[config.mk]
export PLATFORM = asap7
export DESIGN_NAME = simple_tap_mem_ctrl
export DESIGN_NICKNAME = d
export VERILOG_FILES = /design/src/rtl/simple_tap_mem_ctrl_pkg.sv /design/src/rtl/simple_tap_window_chk.sv /design/src/rtl/simple_tap_mem_ctrl.sv
export SDC_FILE = /design/constraint.sdc
export NUM_CORES = 1
export LEC_CHECK = 0
export BUFFER_PORTS_ARGS = -buffer_cell BUFx2_ASAP7_75t_R
export CAP_MARGIN = 20
export CORE_MARGIN = 0.75
export CORE_UTILIZATION = 40
export CORNER = TC
export DETAILED_ROUTE_END_ITERATION = 6
export PLACE_DENSITY = 0.67
export SETUP_SLACK_MARGIN = 40.0
export SYNTH_ARGS = -nofsm -noshare
export SYNTH_HDL_FRONTEND = slang
export SYNTH_SLANG_ARGS = --single-unit
[constraint.sdc]
# times in ps, capacitances in fF
create_clock -name clk -period 642 [get_ports clk]
set_input_delay 128.4 -clock clk [delete_from_list [all_inputs] [get_ports clk]]
set_output_delay 128.4 -clock clk [all_outputs]
set_load 0.5 [all_outputs]
[src/rtl/simple_tap_mem_ctrl_pkg.sv]
// Shared types and constants for the tap memory controller slice.
package simple_tap_mem_ctrl_pkg;

    typedef enum logic [1:0] {
        IDLE  = 2'd0,
        LIN   = 2'd1,
        INTER = 2'd2,
        DRAIN = 2'd3
    } tap_ctrl_state_e;

    localparam int TAP_BANKS  = 6;
    localparam int TAP_ROWS   = 32;
    localparam int TAP_ROW_AW = $clog2(TAP_ROWS);

endpackage

[src/rtl/simple_tap_window_chk.sv]
// Modulo-row-count window containment: hit when addr lies in [start, start+len-1], wrapping.
module simple_tap_window_chk
    import simple_tap_mem_ctrl_pkg::*;
#(
    parameter int ADDR_W = TAP_ROW_AW
) (
    input  logic [ADDR_W-1:0] i_addr,
    input  logic [ADDR_W-1:0] i_start,
    input  logic [ADDR_W:0]   i_len,
    output logic              o_hit
);

    logic [ADDR_W-1:0] w_offset;

    // Natural wrap of the subtraction gives the distance from start modulo the row count.
    assign w_offset = i_addr - i_start;
    assign o_hit    = ({1'b0, w_offset} < i_len);

endmodule

[src/rtl/simple_tap_mem_ctrl.sv]
// Read-sweep sequencer and update-write arbiter in front of the banked tap memory.
module simple_tap_mem_ctrl
    import simple_tap_mem_ctrl_pkg::*;
#(
    parameter int NUM_BANKS = TAP_BANKS,
    parameter int DATA_W    = 32,
    parameter int ADDR_W    = TAP_ROW_AW,
    parameter int RD_LAT    = 1
) (
    input  logic                        clk,
    input  logic                        reset,
    input  logic                        start,
    input  logic                        start_inter,
    input  logic [ADDR_W-1:0]           base_row,
    input  logic [ADDR_W:0]             row_count,
    output logic                        busy,
    output logic                        done,
    output logic                        rd_data_vld,
    input  logic                        upd_valid,
    output logic                        upd_ready,
    input  logic                        upd_sub,
    input  logic [2:0]                  upd_lane,
    input  logic [ADDR_W-1:0]           upd_addr,
    input  logic [NUM_BANKS*DATA_W-1:0] upd_data,
    output logic [ADDR_W-1:0]           tap_rd_address,
    output logic                        tap_rd_vld,
    output logic [ADDR_W-1:0]           tap_wr_address,
    output logic                        tap_wr_vld,
    output logic [2:0]                  tap_sub_addr,
    output logic                        tap_sub_vld,
    output logic [DATA_W-1:0]           tap_sub_data,
    output logic [NUM_BANKS*DATA_W-1:0] tap_wr_data,
    output logic                        tap_inter,
    output logic                        tap_inter_first
);

    localparam logic [ADDR_W:0]   REM_ONE     = {{ADDR_W{1'b0}}, 1'b1};
    localparam logic [ADDR_W-1:0] PTR_ONE     = {{(ADDR_W-1){1'b0}}, 1'b1};
    localparam logic [2:0]        LANE_LIMIT  = 3'(NUM_BANKS);
    localparam logic [RD_LAT-1:0] VLD_LOW_MSK = {RD_LAT{1'b1}} >> 1;

    tap_ctrl_state_e          r_state;
    logic [ADDR_W-1:0]        r_rd_ptr;
    logic [ADDR_W:0]          r_remaining;
    logic                     r_rd_vld;
    logic                     r_inter;
    logic                     r_inter_first;
    logic                     r_done;
    logic [RD_LAT-1:0]        r_vld_sr;

    logic                     r_wr_vld;
    logic                     r_sub_vld;
    logic [ADDR_W-1:0]        r_wr_addr;
    logic [2:0]               r_sub_addr;
    logic [DATA_W-1:0]        r_sub_data;
    logic [NUM_BANKS*DATA_W-1:0] r_wr_data;

    logic w_hit;
    logic w_upd_ready;
    logic w_upd_fire;
    logic w_last;
    logic w_inflight_next;
    logic w_lane_ok;

    simple_tap_window_chk #(
        .ADDR_W (ADDR_W)
    ) u_window (
        .i_addr  (upd_addr),
        .i_start (r_rd_ptr),
        .i_len   (r_remaining),
        .o_hit   (w_hit)
    );

    // The row presented this cycle stays in the window: a write accepted now lands after it is read.
    assign w_upd_ready     = !((r_state == LIN && w_hit) || r_state == INTER);
    assign w_upd_fire      = upd_valid && w_upd_ready;
    assign w_lane_ok       = (upd_lane < LANE_LIMIT);
    assign w_last          = (r_remaining == REM_ONE);
    assign w_inflight_next = |(r_vld_sr & VLD_LOW_MSK);

    always_ff @(posedge clk) begin
        if (reset) begin
            r_state       <= IDLE;
            r_rd_ptr      <= '0;
            r_remaining   <= '0;
            r_rd_vld      <= 1'b0;
            r_inter       <= 1'b0;
            r_inter_first <= 1'b0;
            r_done        <= 1'b0;
        end else begin
            r_done <= 1'b0;
            case (r_state)
                IDLE: begin
                    if (start) begin
                        if (row_count == '0) begin
                            r_done <= 1'b1;
                        end else begin
                            r_remaining <= row_count;
                            r_rd_vld    <= 1'b1;
                            if (start_inter) begin
                                r_state       <= INTER;
                                r_rd_ptr      <= '0;
                                r_inter       <= 1'b1;
                                r_inter_first <= 1'b1;
                            end else begin
                                r_state  <= LIN;
                                r_rd_ptr <= base_row;
                            end
                        end
                    end
                end
                LIN: begin
                    r_remaining <= r_remaining - REM_ONE;
                    if (w_last) begin
                        r_state  <= DRAIN;
                        r_rd_vld <= 1'b0;
                        r_rd_ptr <= '0;
                    end else begin
                        r_rd_ptr <= r_rd_ptr + PTR_ONE;
                    end
                end
                INTER: begin
                    r_inter_first <= 1'b0;
                    r_remaining   <= r_remaining - REM_ONE;
                    if (w_last) begin
                        r_state  <= DRAIN;
                        r_rd_vld <= 1'b0;
                        r_inter  <= 1'b0;
                    end
                end
                DRAIN: begin
                    // done is shown while still busy; the following edge returns to IDLE.
                    if (r_done) begin
                        r_state <= IDLE;
                    end else if (!w_inflight_next) begin
                        r_done <= 1'b1;
                    end
                end
                default: r_state <= IDLE;
            endcase
        end
    end

    for (genvar gi = 0; gi < RD_LAT; gi++) begin : g_rd_lat
        if (gi == 0) begin : g_head
            always_ff @(posedge clk) begin
                if (reset) r_vld_sr[gi] <= 1'b0;
                else       r_vld_sr[gi] <= r_rd_vld;
            end
        end else begin : g_tail
            always_ff @(posedge clk) begin
                if (reset) r_vld_sr[gi] <= 1'b0;
                else       r_vld_sr[gi] <= r_vld_sr[gi-1];
            end
        end
    end

    always_ff @(posedge clk) begin
        if (reset) begin
            r_wr_vld   <= 1'b0;
            r_sub_vld  <= 1'b0;
            r_wr_addr  <= '0;
            r_sub_addr <= '0;
            r_sub_data <= '0;
            r_wr_data  <= '0;
        end else begin
            r_wr_vld  <= w_upd_fire && !upd_sub;
            // Out-of-range lanes are acknowledged but never reach the memory.
            r_sub_vld <= w_upd_fire && upd_sub && w_lane_ok;
            if (w_upd_fire) begin
                r_wr_addr  <= upd_addr;
                r_wr_data  <= upd_data;
                r_sub_addr <= upd_lane;
                r_sub_data <= upd_data[DATA_W-1:0];
            end
        end
    end

    assign busy            = (r_state != IDLE);
    assign done            = r_done;
    assign rd_data_vld     = r_vld_sr[RD_LAT-1];
    assign upd_ready       = w_upd_ready;
    assign tap_rd_address  = r_rd_ptr;
    assign tap_rd_vld      = r_rd_vld;
    assign tap_inter       = r_inter;
    assign tap_inter_first = r_inter_first;
    assign tap_wr_address  = r_wr_addr;
    assign tap_wr_vld      = r_wr_vld;
    assign tap_wr_data     = r_wr_data;
    assign tap_sub_addr    = r_sub_addr;
    assign tap_sub_vld     = r_sub_vld;
    assign tap_sub_data    = r_sub_data;

endmodule

== Word-level counts from Yosys, hierarchy flattened ==
Index checks and enable logic that the tools add are counted.
Widths: inputs -> output; s select.
Storage, ports and cells
  register bits after elaboration: 252
  latch bits: 0
  RAM bits: 0
  bits in read-only memories: 0
  output and inout bits: 246
  memories: 0
Operators by class
  add/subtract/negate cells: 3
  multipliers: 0
  divide/modulo/power cells: 0
  order comparisons: 2
  eq/ne operators: 10
  shift operators: 0
  muxes and demuxes: 27
  bitwise gates (word level): 0
  reductions and logical operators: 21
Operator list (number)
  $mux 5: 4
  $mux 6: 2
  $pmux 6 s2: 1
  $reduce_and 4->1: 3
  $mux 2: 5
  $ne 2x2->1 const B: 5
  $pmux 5 s2: 1
  $mux 1: 9
  $pmux 1 s2: 4
  $reduce_bool 2->1: 4
  $eq 6x1->1 const B: 1
  $logic_not 6->1: 1
  $lt 5x6->1: 1
  $pmux 2 s3: 1
  $reduce_and 3->1: 2
  $sub 6x1->6 const B: 1
  $add 5x1->5 const B: 1
  $logic_and 1x1->1: 5
  $reduce_and 5->1: 1
  $sub 5x5->5: 1
  $eq 2x2->1 const B: 2
  $lt 3x3->1 const B: 1
  $eq 2x1->1 const B: 1
  $logic_not 1->1: 2
  other kinds (4): 4

== Depth between registers and ports, before layout ==
Gate-level depths: netlist of the first run.
  depth after elaboration: 8
  depth in mapped cells: 11
  gate-level depth less buffers: 7

== By module ==
From an unflattened synthesis of the first run, not the netlist that was laid out.
Unflattened totals
  cells, all modules: 1156
  area, all modules: 148.045 µm²
Modules (own cells, without submodules)
  simple_tap_mem_ctrl: times used 1, cells an instance 1108, area an instance 142.476 µm²
  simple_tap_window_chk: times used 1, cells an instance 48, area an instance 5.570 µm²

== Worst setup path before layout of the first run ==
Ideal clock, no wire load.
  path type: input -> output
  from: input port upd_addr[1]
  to: output port upd_ready
  arrival: 359.6 ps
  path slack: 154.0 ps
  stages: 9
  buffers on the path: 3
  cells stage by stage: AO211x2 -> OA21x2 -> XNOR2x2 -> MAJx2 -> AO211x2 -> AO21x1 -> BUFx6f -> BUFx12f -> BUFx12f
On the way
  word-level cells in the longest chain between the ends: 5
Ends and longest elaborated chain
  from (decl): RTL line simple_tap_mem_ctrl.sv:23  | input logic [ADDR_W-1:0] upd_addr,
  $sub 5x5->5: RTL line simple_tap_window_chk.sv:16  | assign w_offset = i_addr - i_start;
  $lt 5x6->1: RTL line simple_tap_window_chk.sv:17  | assign o_hit = ({1'b0, w_offset} < i_len);
  $logic_and 1x1->1: RTL line simple_tap_mem_ctrl.sv:75  | assign w_upd_ready = !((r_state == LIN && w_hit) || r_state == INTER);
  $logic_or 1x1->1: RTL line simple_tap_mem_ctrl.sv:75
  $logic_not 1->1: RTL line simple_tap_mem_ctrl.sv:75
  to (decl): RTL line simple_tap_mem_ctrl.sv:20  | output logic upd_ready,
Every way passes these cells.

== Worst setup path after layout of the first run ==
  from: register r_rd_ptr[0], in the netlist tap_rd_address[0]
  to: output port upd_ready
On the way
  word-level cells in the longest chain between the ends: 5
Ends and longest elaborated chain
  from (decl): RTL line simple_tap_mem_ctrl.sv:43  | logic [ADDR_W-1:0] r_rd_ptr;
  from (signal assigned): RTL line simple_tap_mem_ctrl.sv:107  | r_rd_ptr <= base_row;
  from (signal assigned): RTL line simple_tap_mem_ctrl.sv:119  | r_rd_ptr <= r_rd_ptr + PTR_ONE;
  $sub 5x5->5: RTL line simple_tap_window_chk.sv:16
  $lt 5x6->1: RTL line simple_tap_window_chk.sv:17
  $logic_and 1x1->1: RTL line simple_tap_mem_ctrl.sv:75
  $logic_or 1x1->1: RTL line simple_tap_mem_ctrl.sv:75
  $logic_not 1->1: RTL line simple_tap_mem_ctrl.sv:75
Every way passes these cells.

==> results of run 1 <==
registers in the layout, indices dropped and copies added (netlist names):
| name | count |
|---|---|
| tap_sub_vld | 1 |
| tap_wr_data | 161 |
| tap_inter | 1 |
| tap_sub_addr | 3 |
| r_state | 2 |
| tap_rd_vld | 1 |
| tap_rd_address | 5 |
| tap_wr_address | 5 |
| tap_wr_vld | 1 |
| done | 1 |
| tap_sub_data | 31 |
| tap_inter_first | 1 |
| rd_data_vld | 1 |
| r_remaining | 6 |
metrics by stage:
stage,hold WS [ps],instances,area [um^2]
3_3_place_gp,58.8,1592,186
6_report,51.7,1642,193
2_1_floorplan,56.8,1103,164
4_1_cts,44.9,1642,193
5_1_grt,44.3,1642,193
3_5_place_dp,59.1,1592,186
kinds of logic (layout without fill, tap and decap cells):
group / count (synthesis) / in the layout / share of synthesized area
fa+ha+maj: 1 / 1 / 0.000799
simple gates: 249 / 249 / 0.135
buf+inv: 357 / 748 / 0.168
flops: 220 / 220 / 0.391
xor+xnor: 7 / 7 / 0.00693
compound gates: 269 / 269 / 0.299
cells in the final DEF (no fill, tap or decap), types with 5 or more instances in the layout:
cell type,n
DFFHQNx1,220
AND2x2,10
AOI221x1,200
BUFx2,467
BUFx6f,6
AOI21x1,10
BUFx10,6
AO21x1,18
NOR2x1,209
INVx1,225
AND3x1,8
OA21x2,12
NAND2x1,8
BUFx4f,11
BUFx8,24
XNOR2x2,5
AO32x1,8
report_power, final:
group,internal (mW),switching (mW),leakage (nW)
sequential,0.623,0.0986,49.9
combinational,0.284,0.378,81.0
clock,0.201,0.149,9.38
total,1.11,0.626,140
worst max-delay path: stages (launching register included):
cell and delay [ps]:
DFFHQNx1 87, AO211x2 49, OA21x2 24, XNOR2x2 35, MAJx2 31, AO211x2 24, AO21x2 30, BUFx2 23
area by class of cell:
cell class                      instances  area share
Clock inverter                          2    0.000755
Clock buffer                           48      0.0365
Sequential cell                       220       0.332
Inverter                              226      0.0514
Timing Repair Buffer                  472       0.182
Multi-Input combinational cell        526       0.375
Tap cell                              148      0.0223
final timing paths:
path,startpoint,to,slack (ps)
worst min-delay path,upd_sub,tap_wr_vld$_SDFF_PP0_,52
worst max-delay path,tap_rd_address[0]$_SDFFE_PP0P_,upd_ready,107
worst min register to register,tap_rd_vld$_SDFFE_PP0P_,rd_data_vld$_SDFF_PP0_,60
worst max register to register,tap_rd_address[0]$_SDFFE_PP0P_,tap_wr_data[45]$_SDFFE_PP0P_,135
metal layers:
layer	wire length (um)	vias up	track usage	part of all wire
M1	-	4443	-	-
M2	1450	6028	0.214	0.38
M3	1580	848	0.161	0.41
M4	523	302	0.0509	0.14
M5	250	4	0.0372	0.066
M6	1	0	0	0.00026
M7	0	-	0	0
==> impl_results.md, run 1 <==
* Post_cts resized at 0
* Worst-Margin Slew at 384 ps
* Die Width at 21.8 um
* Worst hold stages at 3
* Port-buffer cells at 462
* Final-report max-slew violation count at 55
* RSZ-0062 raised after global routing: no
* Most frequent cell after synthesis: INVx1
* Iteration-0 DRC count of the detailed router at 158
* Leak at 140 nW
* Synth-to-Final Area Change at 17.7%
* Worst setup path class: register to primary output
* Syn_area_per_cell at 0.149 um^2
* CTS tree: built
* Post-synth top area share at 0.391
* Cts hold-fix bufs at 0
* DP HPWL at 2670 um
* Final Core Density at 0.478
* DR vias/cell at 7.08
* Core Box Area at 405 um^2
* Worst Setup Slack post-DPL at 142 ps
* Req. time, crit path at 514 ps
* Endpoints failing hold at 0
* Largest net degree at the start of global routing at 96
* Max Cap Viol at 0
* Max Fanout on Critical Path at 10
* Min-delay worst type: primary input to register
* GPL Wtd Cong at 0.566
* CTS clock-pin slew for the worst setup and hold paths at 16 ps
* Async S/R FF share, synth at 0
* Congestion Overflow GR at 0
* Reg2reg path depth at 8
* Failing checks: max-slew violations
* Area contributors post-synth: DFFHQNx1 (39%), AOI221x1 (25%), NOR2x1 (11%), BUFx12f (6.6%), INVx1 (6.0%)
* ANT cells at 0
* Die Y at 21.8 um
* CTS H-tree depth at 1
* Setup crit end kind: primary output
* Status: finished with violations
* Fillcell total at 1957
* Clk Latency, worst-skew pair at 101 ps
* Synth Net Count at 1320
* Io pins at 463
* Sequential area share after synthesis at 0.391
* Worst vdd ir at 5310 uV
* Starting density of the core at 0.406
* Sequential cell area at 64.2 um^2
* Final critical path time including I/O delays and setup at 535 ps
* Ratio of cells with drive above 1 in the final layout at 0.380
* Total track usage at 0.0933
* Final setup margin at 107 ps
* Vias in the first global route at 11000
* FP Rows at 74
* Final wirelength at 3810 um
* DRT Pass-1 Iters at 4
* Vias post-DR at 11600
* Area of the multi-input gates at 72.5 um^2
* Tcrit/Tclk final at 0.834
* Longest Clk Path Bufs at 3
* Setup TNS Final at 0 ps
* Prevailing post-synth register cell: DFFHQNx1
* Post-CTS Setup Repair Bufs at 0
* CP arrival at 407 ps
* Num CTS Buffers at 27
* Clock Tree Root: BUFx4
* First-pass GRT wire length at 5860 um
* Netlist cell types at 36
* Final setup vio count at 0
* Fmax at 1870 MHz
* Mapped Cells at 1103
* Seq cells post-synth at 220
* Power density of the placed cells at 8980 mW/mm^2
* Cell taking the most area after synthesis: DFFHQNx1
* CTS Sinks at 220
* PnR Total Power at 1.73 mW
* Average wire per standard cell at 2.32 um
* DRC errors left at 0
* Post-DRT Antenna Nets at 0
* Worst Setup Start Kind: register
* Die footprint at 473 um^2
* Nets at 1690
* Mapped Area at 164 um^2
* Max_slew headroom at -0.199
* YS warnings at 1
* Skew final at 6.35 ps
* Synth cell count leaders: INVx1 (226), DFFHQNx1 (220), NOR2x1 (209)
(Power assumes the default switching activity.)
==> run 2: changes to the inputs <==
--- a/config.mk
+++ b/config.mk
@@ -11,7 +11,7 @@
 export CORE_UTILIZATION = 40
 export CORNER = TC
 export DETAILED_ROUTE_END_ITERATION = 6
-export PLACE_DENSITY = 0.67
+export PLACE_DENSITY = 0.7
 export SETUP_SLACK_MARGIN = 40.0
 export SYNTH_ARGS = -nofsm -noshare
 export SYNTH_HDL_FRONTEND = slang
==> constraint.sdc (replaced) <==
# times in ps, capacitances in fF
create_clock -name clk -period 450 [get_ports clk]
set_input_delay 90 -clock clk [delete_from_list [all_inputs] [get_ports clk]]
set_output_delay 90 -clock clk [all_outputs]
set_load 0.5 [all_outputs]
==> run 2 against run 1 <==
Net effect:
- the run ends with negative setup slack unresolved
- utilization up 0.80 points
- hold slack worse by 37 ps
- via count up 1.0%
- clock-buffer cell count down 8
- global-route usage up 0.23 points
- critical path depth unchanged
- sequential cell count unchanged
- sequential share of layout area down 0.52 points
- register-to-register slack worse by 81 ps
- worst setup slack worse by 110 ps
- highest routed layer is now M5
==> impl_results.md, run 2 (synthesized netlist as in run 1, its figures left out) <==
* Commonest non-fill, non-tap cell in the layout: BUFx2
* Switching pwr at 903 uW (+44%)
* Die Y at 21.8 um (unchanged)
* Delay-heaviest family, CP: compound AO/OA/AOI/OAI gates
* Synth-to-Final Area Change at 19.7%
* Sequential Power Share at 0.410 (-0.006)
* Critical path's slowest cell: DFFHQNx2
* Ratio of cells with drive above 1 in the final layout at 0.394 (+0.0140)
* Sequential cell area at 64.2 um^2 (about the same)
* GPL Wtd Cong at 0.561 (-1.0%)
* Power density of the placed cells at 12700 mW/mm^2 (+42%)
* R2R Path End: tap_sub_data[7]$_SDFFE_PP0P_
* Die footprint at 473 um^2 (unchanged)
* DR WL M3 at 1650 um (+4.2%)
* CTS clock-pin slew for the worst setup and hold paths at 16 ps (about the same)
* RSZ-0062 raised after global routing: yes
* M4 Track Usage GR at 0.0474 (-0.00350)
* Worst vdd ir at 3130 uV (-41%)
* Min-delay worst type: primary input to register
* Max_slew headroom at 0.0648 (+0.264)
* FP Rows at 74 (unchanged)
* Nets at 1727 (+2.2%)
* Routed wl M4 at 525 um (+0.38%)
* Longest Clk Path Bufs at 3 (unchanged)
* R2R setup slack at 54 ps (-81 ps)
* Max FFs per register at 161 (unchanged)
* Setup crit end kind: primary output
* First-pass GRT wire length at 5990 um (+2.3%)
* Final critical path time including I/O delays and setup at 453 ps
* Cts hold-fix bufs at 0 (unchanged)
* CTS H-tree depth at 1 (unchanged)
* Setup TNS Final at -2.90 ps (-2.90 ps)
* Critical path depth in cells at 7 (unchanged)
* Vias post-DR at 11700 (+1.0%)
* Area of the multi-input gates at 72.5 um^2 (about the same)
* Clock Tree Root: BUFx4
* CTS Sinks at 220 (unchanged)
* Core Box Area at 405 um^2 (unchanged)
* Max Fanout on Critical Path at 5 (-5)
* Post-DRT Antenna Nets at 0 (unchanged)
* Sw Ratio at 0.361 (about the same)
* Congestion Overflow GR at 0 (unchanged)
* Fillcell total at 1923 (-1.7%)
* Internal power at 1.60 mW (+44%)
* Fmax at 2210 MHz
* Max incr delay on CP at 69 ps (-17 ps)
* Largest net degree at the start of global routing at 97 (+1.0%)
* CTS tree: built
* Leak at 146 nW (+4.4%)
* Die Width at 21.8 um (unchanged)
* Io pins at 463 (unchanged)
* Cell chain of the critical path: OA22x2 -> AO221x2 -> AND4x1 -> OR2x2 -> AO211x2 -> AO21x2 -> BUFx3
* Total track usage at 0.0956 (+0.00229)
* DR vias/cell at 7.03 (-0.65%)
* Max Cap Viol at 0 (unchanged)
* CP arrival at 363 ps (-44 ps)
* Clock power share at 0.175 (-0.027)
* Tcrit/Tclk final at 1.01
* Hold path start: row_count[4]
* Status: finished with violations
* Worst-Margin Slew at 299 ps (-84.4 ps)
* Final wirelength at 3900 um (+2.3%)
* Failing checks: negative setup slack
* DP HPWL at 2850 um (+6.8%)
* Buf/Inv on CP at 1 (unchanged)
* Reg-to-reg startpoint: tap_rd_address[2]$_SDFFE_PP0P_
* Average wire per standard cell at 2.33 um (+0.59%)
* Num CTS Buffers at 27 (unchanged)
* ANT cells at 0 (unchanged)
* Wire length on M2 at 1510 um (+4.1%)
* Final setup vio count at 1 (+1)
* Port-buffer cells at 462 (unchanged)
* Starting density of the core at 0.406 (unchanged)
* Req. time, crit path at 360 ps (-154 ps)
* Most frequent cells in the layout: BUFx2 (468), INVx1 (224), DFFHQNx1 (217)
* Iteration-0 DRC count of the detailed router at 200 (+27%)
* Worst hold endpoint: r_remaining[4]$_SDFFE_PP0P_
* Clk Latency, worst-skew pair at 101 ps (about the same)
* Most used routing layer: M2
* Worst setup path class: register to primary output
* Vias in the first global route at 11400 (+3.4%)
* Worst Setup Slack post-DPL at 25.8 ps (-116 ps)
* DRT Pass-1 Iters at 5 (+1)
* Worst Setup Start Kind: register
* Final-report max-slew violation count at 0 (-100%)
* M2 Resource Use GR at 0.223 (+0.00876)
* M3 GRT Util at 0.169 (+0.00851)
* Worst hold stages at 3 (unchanged)
* Final setup margin at -2.90 ps (-110 ps)
* Skew final at 8.28 ps (+1.93 ps)
* Comb power frac at 0.414 (+0.032)
* Reg2reg path depth at 10 (+2)
* Endpoints failing hold at 0 (unchanged)
* DRC errors left at 0 (unchanged)
## run 2: changes by cell type in the layout (fill, tap and decap cells not counted), moves of 2 or more
cell / before / now
BUFx6f: 6 / 13
DFFHQNx2: 0 / 3
DFFHQNx1: 220 / 217
BUFx10: 6 / 4
BUFx3: 3 / 29
BUFx4f: 11 / 5
BUFx12f: 0 / 2
## run 2: how the worst max path moves through the flow
stage | startpoint | to | slack (ps)
floorplan | upd_addr[1] | upd_ready | 41
global placement | upd_addr[1] | tap_wr_data[179]$_SDFFE_PP0P_ | 28
detailed placement | upd_addr[1] | tap_wr_data[91]$_SDFFE_PP0P_ | 26
CTS | tap_rd_address[1]$_SDFFE_PP0P_ | upd_ready | -12
global route | tap_rd_address[2]$_SDFFE_PP0P_ | upd_ready | -21
finish | tap_rd_address[2]$_SDFFE_PP0P_ | upd_ready | -3
## run 2: worst reg2reg max path, stage delays in order, from the launching register on
cell      delay [ps]
DFFHQNx2          69
OA22x2            37
AO221x2           42
AND4x1            24
OR2x2             24
AO211x2           22
AO21x2            25
BUFx3             19
BUFx6f            26
BUFx12f           49
AOI221x1          33
## run 2: per-layer routing
layer  vias up  part of all wire
M1        4508                 -
M4         262              0.13
M6           0                 0
M7           -                 0
M5           0             0.055
M2        6119              0.39
M3         857              0.42
## run 2: metrics by stage
stage / util / hold WS [ps] / power (mW) / area, um^2 / std cells
CTS: 0.483 / 5.88 / 2.50 / 195 / 1667
global route: 0.486 / 5.83 / 2.60 / 196 / 1670
finish: 0.486 / 15.0 / 2.50 / 196 / 1670
detailed placement: 0.467 / 59.8 / 2.06 / 189 / 1619
floorplan: - / 56.8 / 1.98 / 164 / 1103
global placement: 0.467 / 58.6 / 2.06 / 189 / 1619
## run 2: power groups by stage
stage	clock network [mW]	logic [mW]	registers, mW
final	0.439	1.04	1.03
after global routing	0.466	1.09	1.04
after CTS	0.445	1.03	1.03
after detailed placement	0	1.02	1.04
after global placement	0	1.01	1.04
after floorplan	0	0.968	1.01
## run 2: what timing repair did
action	in CTS	in global routing
setup endpoints to repair	2	45
setup buffers	7	2
pin swaps	3	6
gates resized for setup	4	8
## run 2: final cells by class
cell class                      instances  share of cell area
Tap cell                              148              0.0220
Inverter                              226              0.0506
Clock buffer                           40              0.0298
Timing Repair Buffer                  509               0.201
Clock inverter                          1            0.000371
Multi-Input combinational cell        526               0.369
Sequential cell                       220               0.327
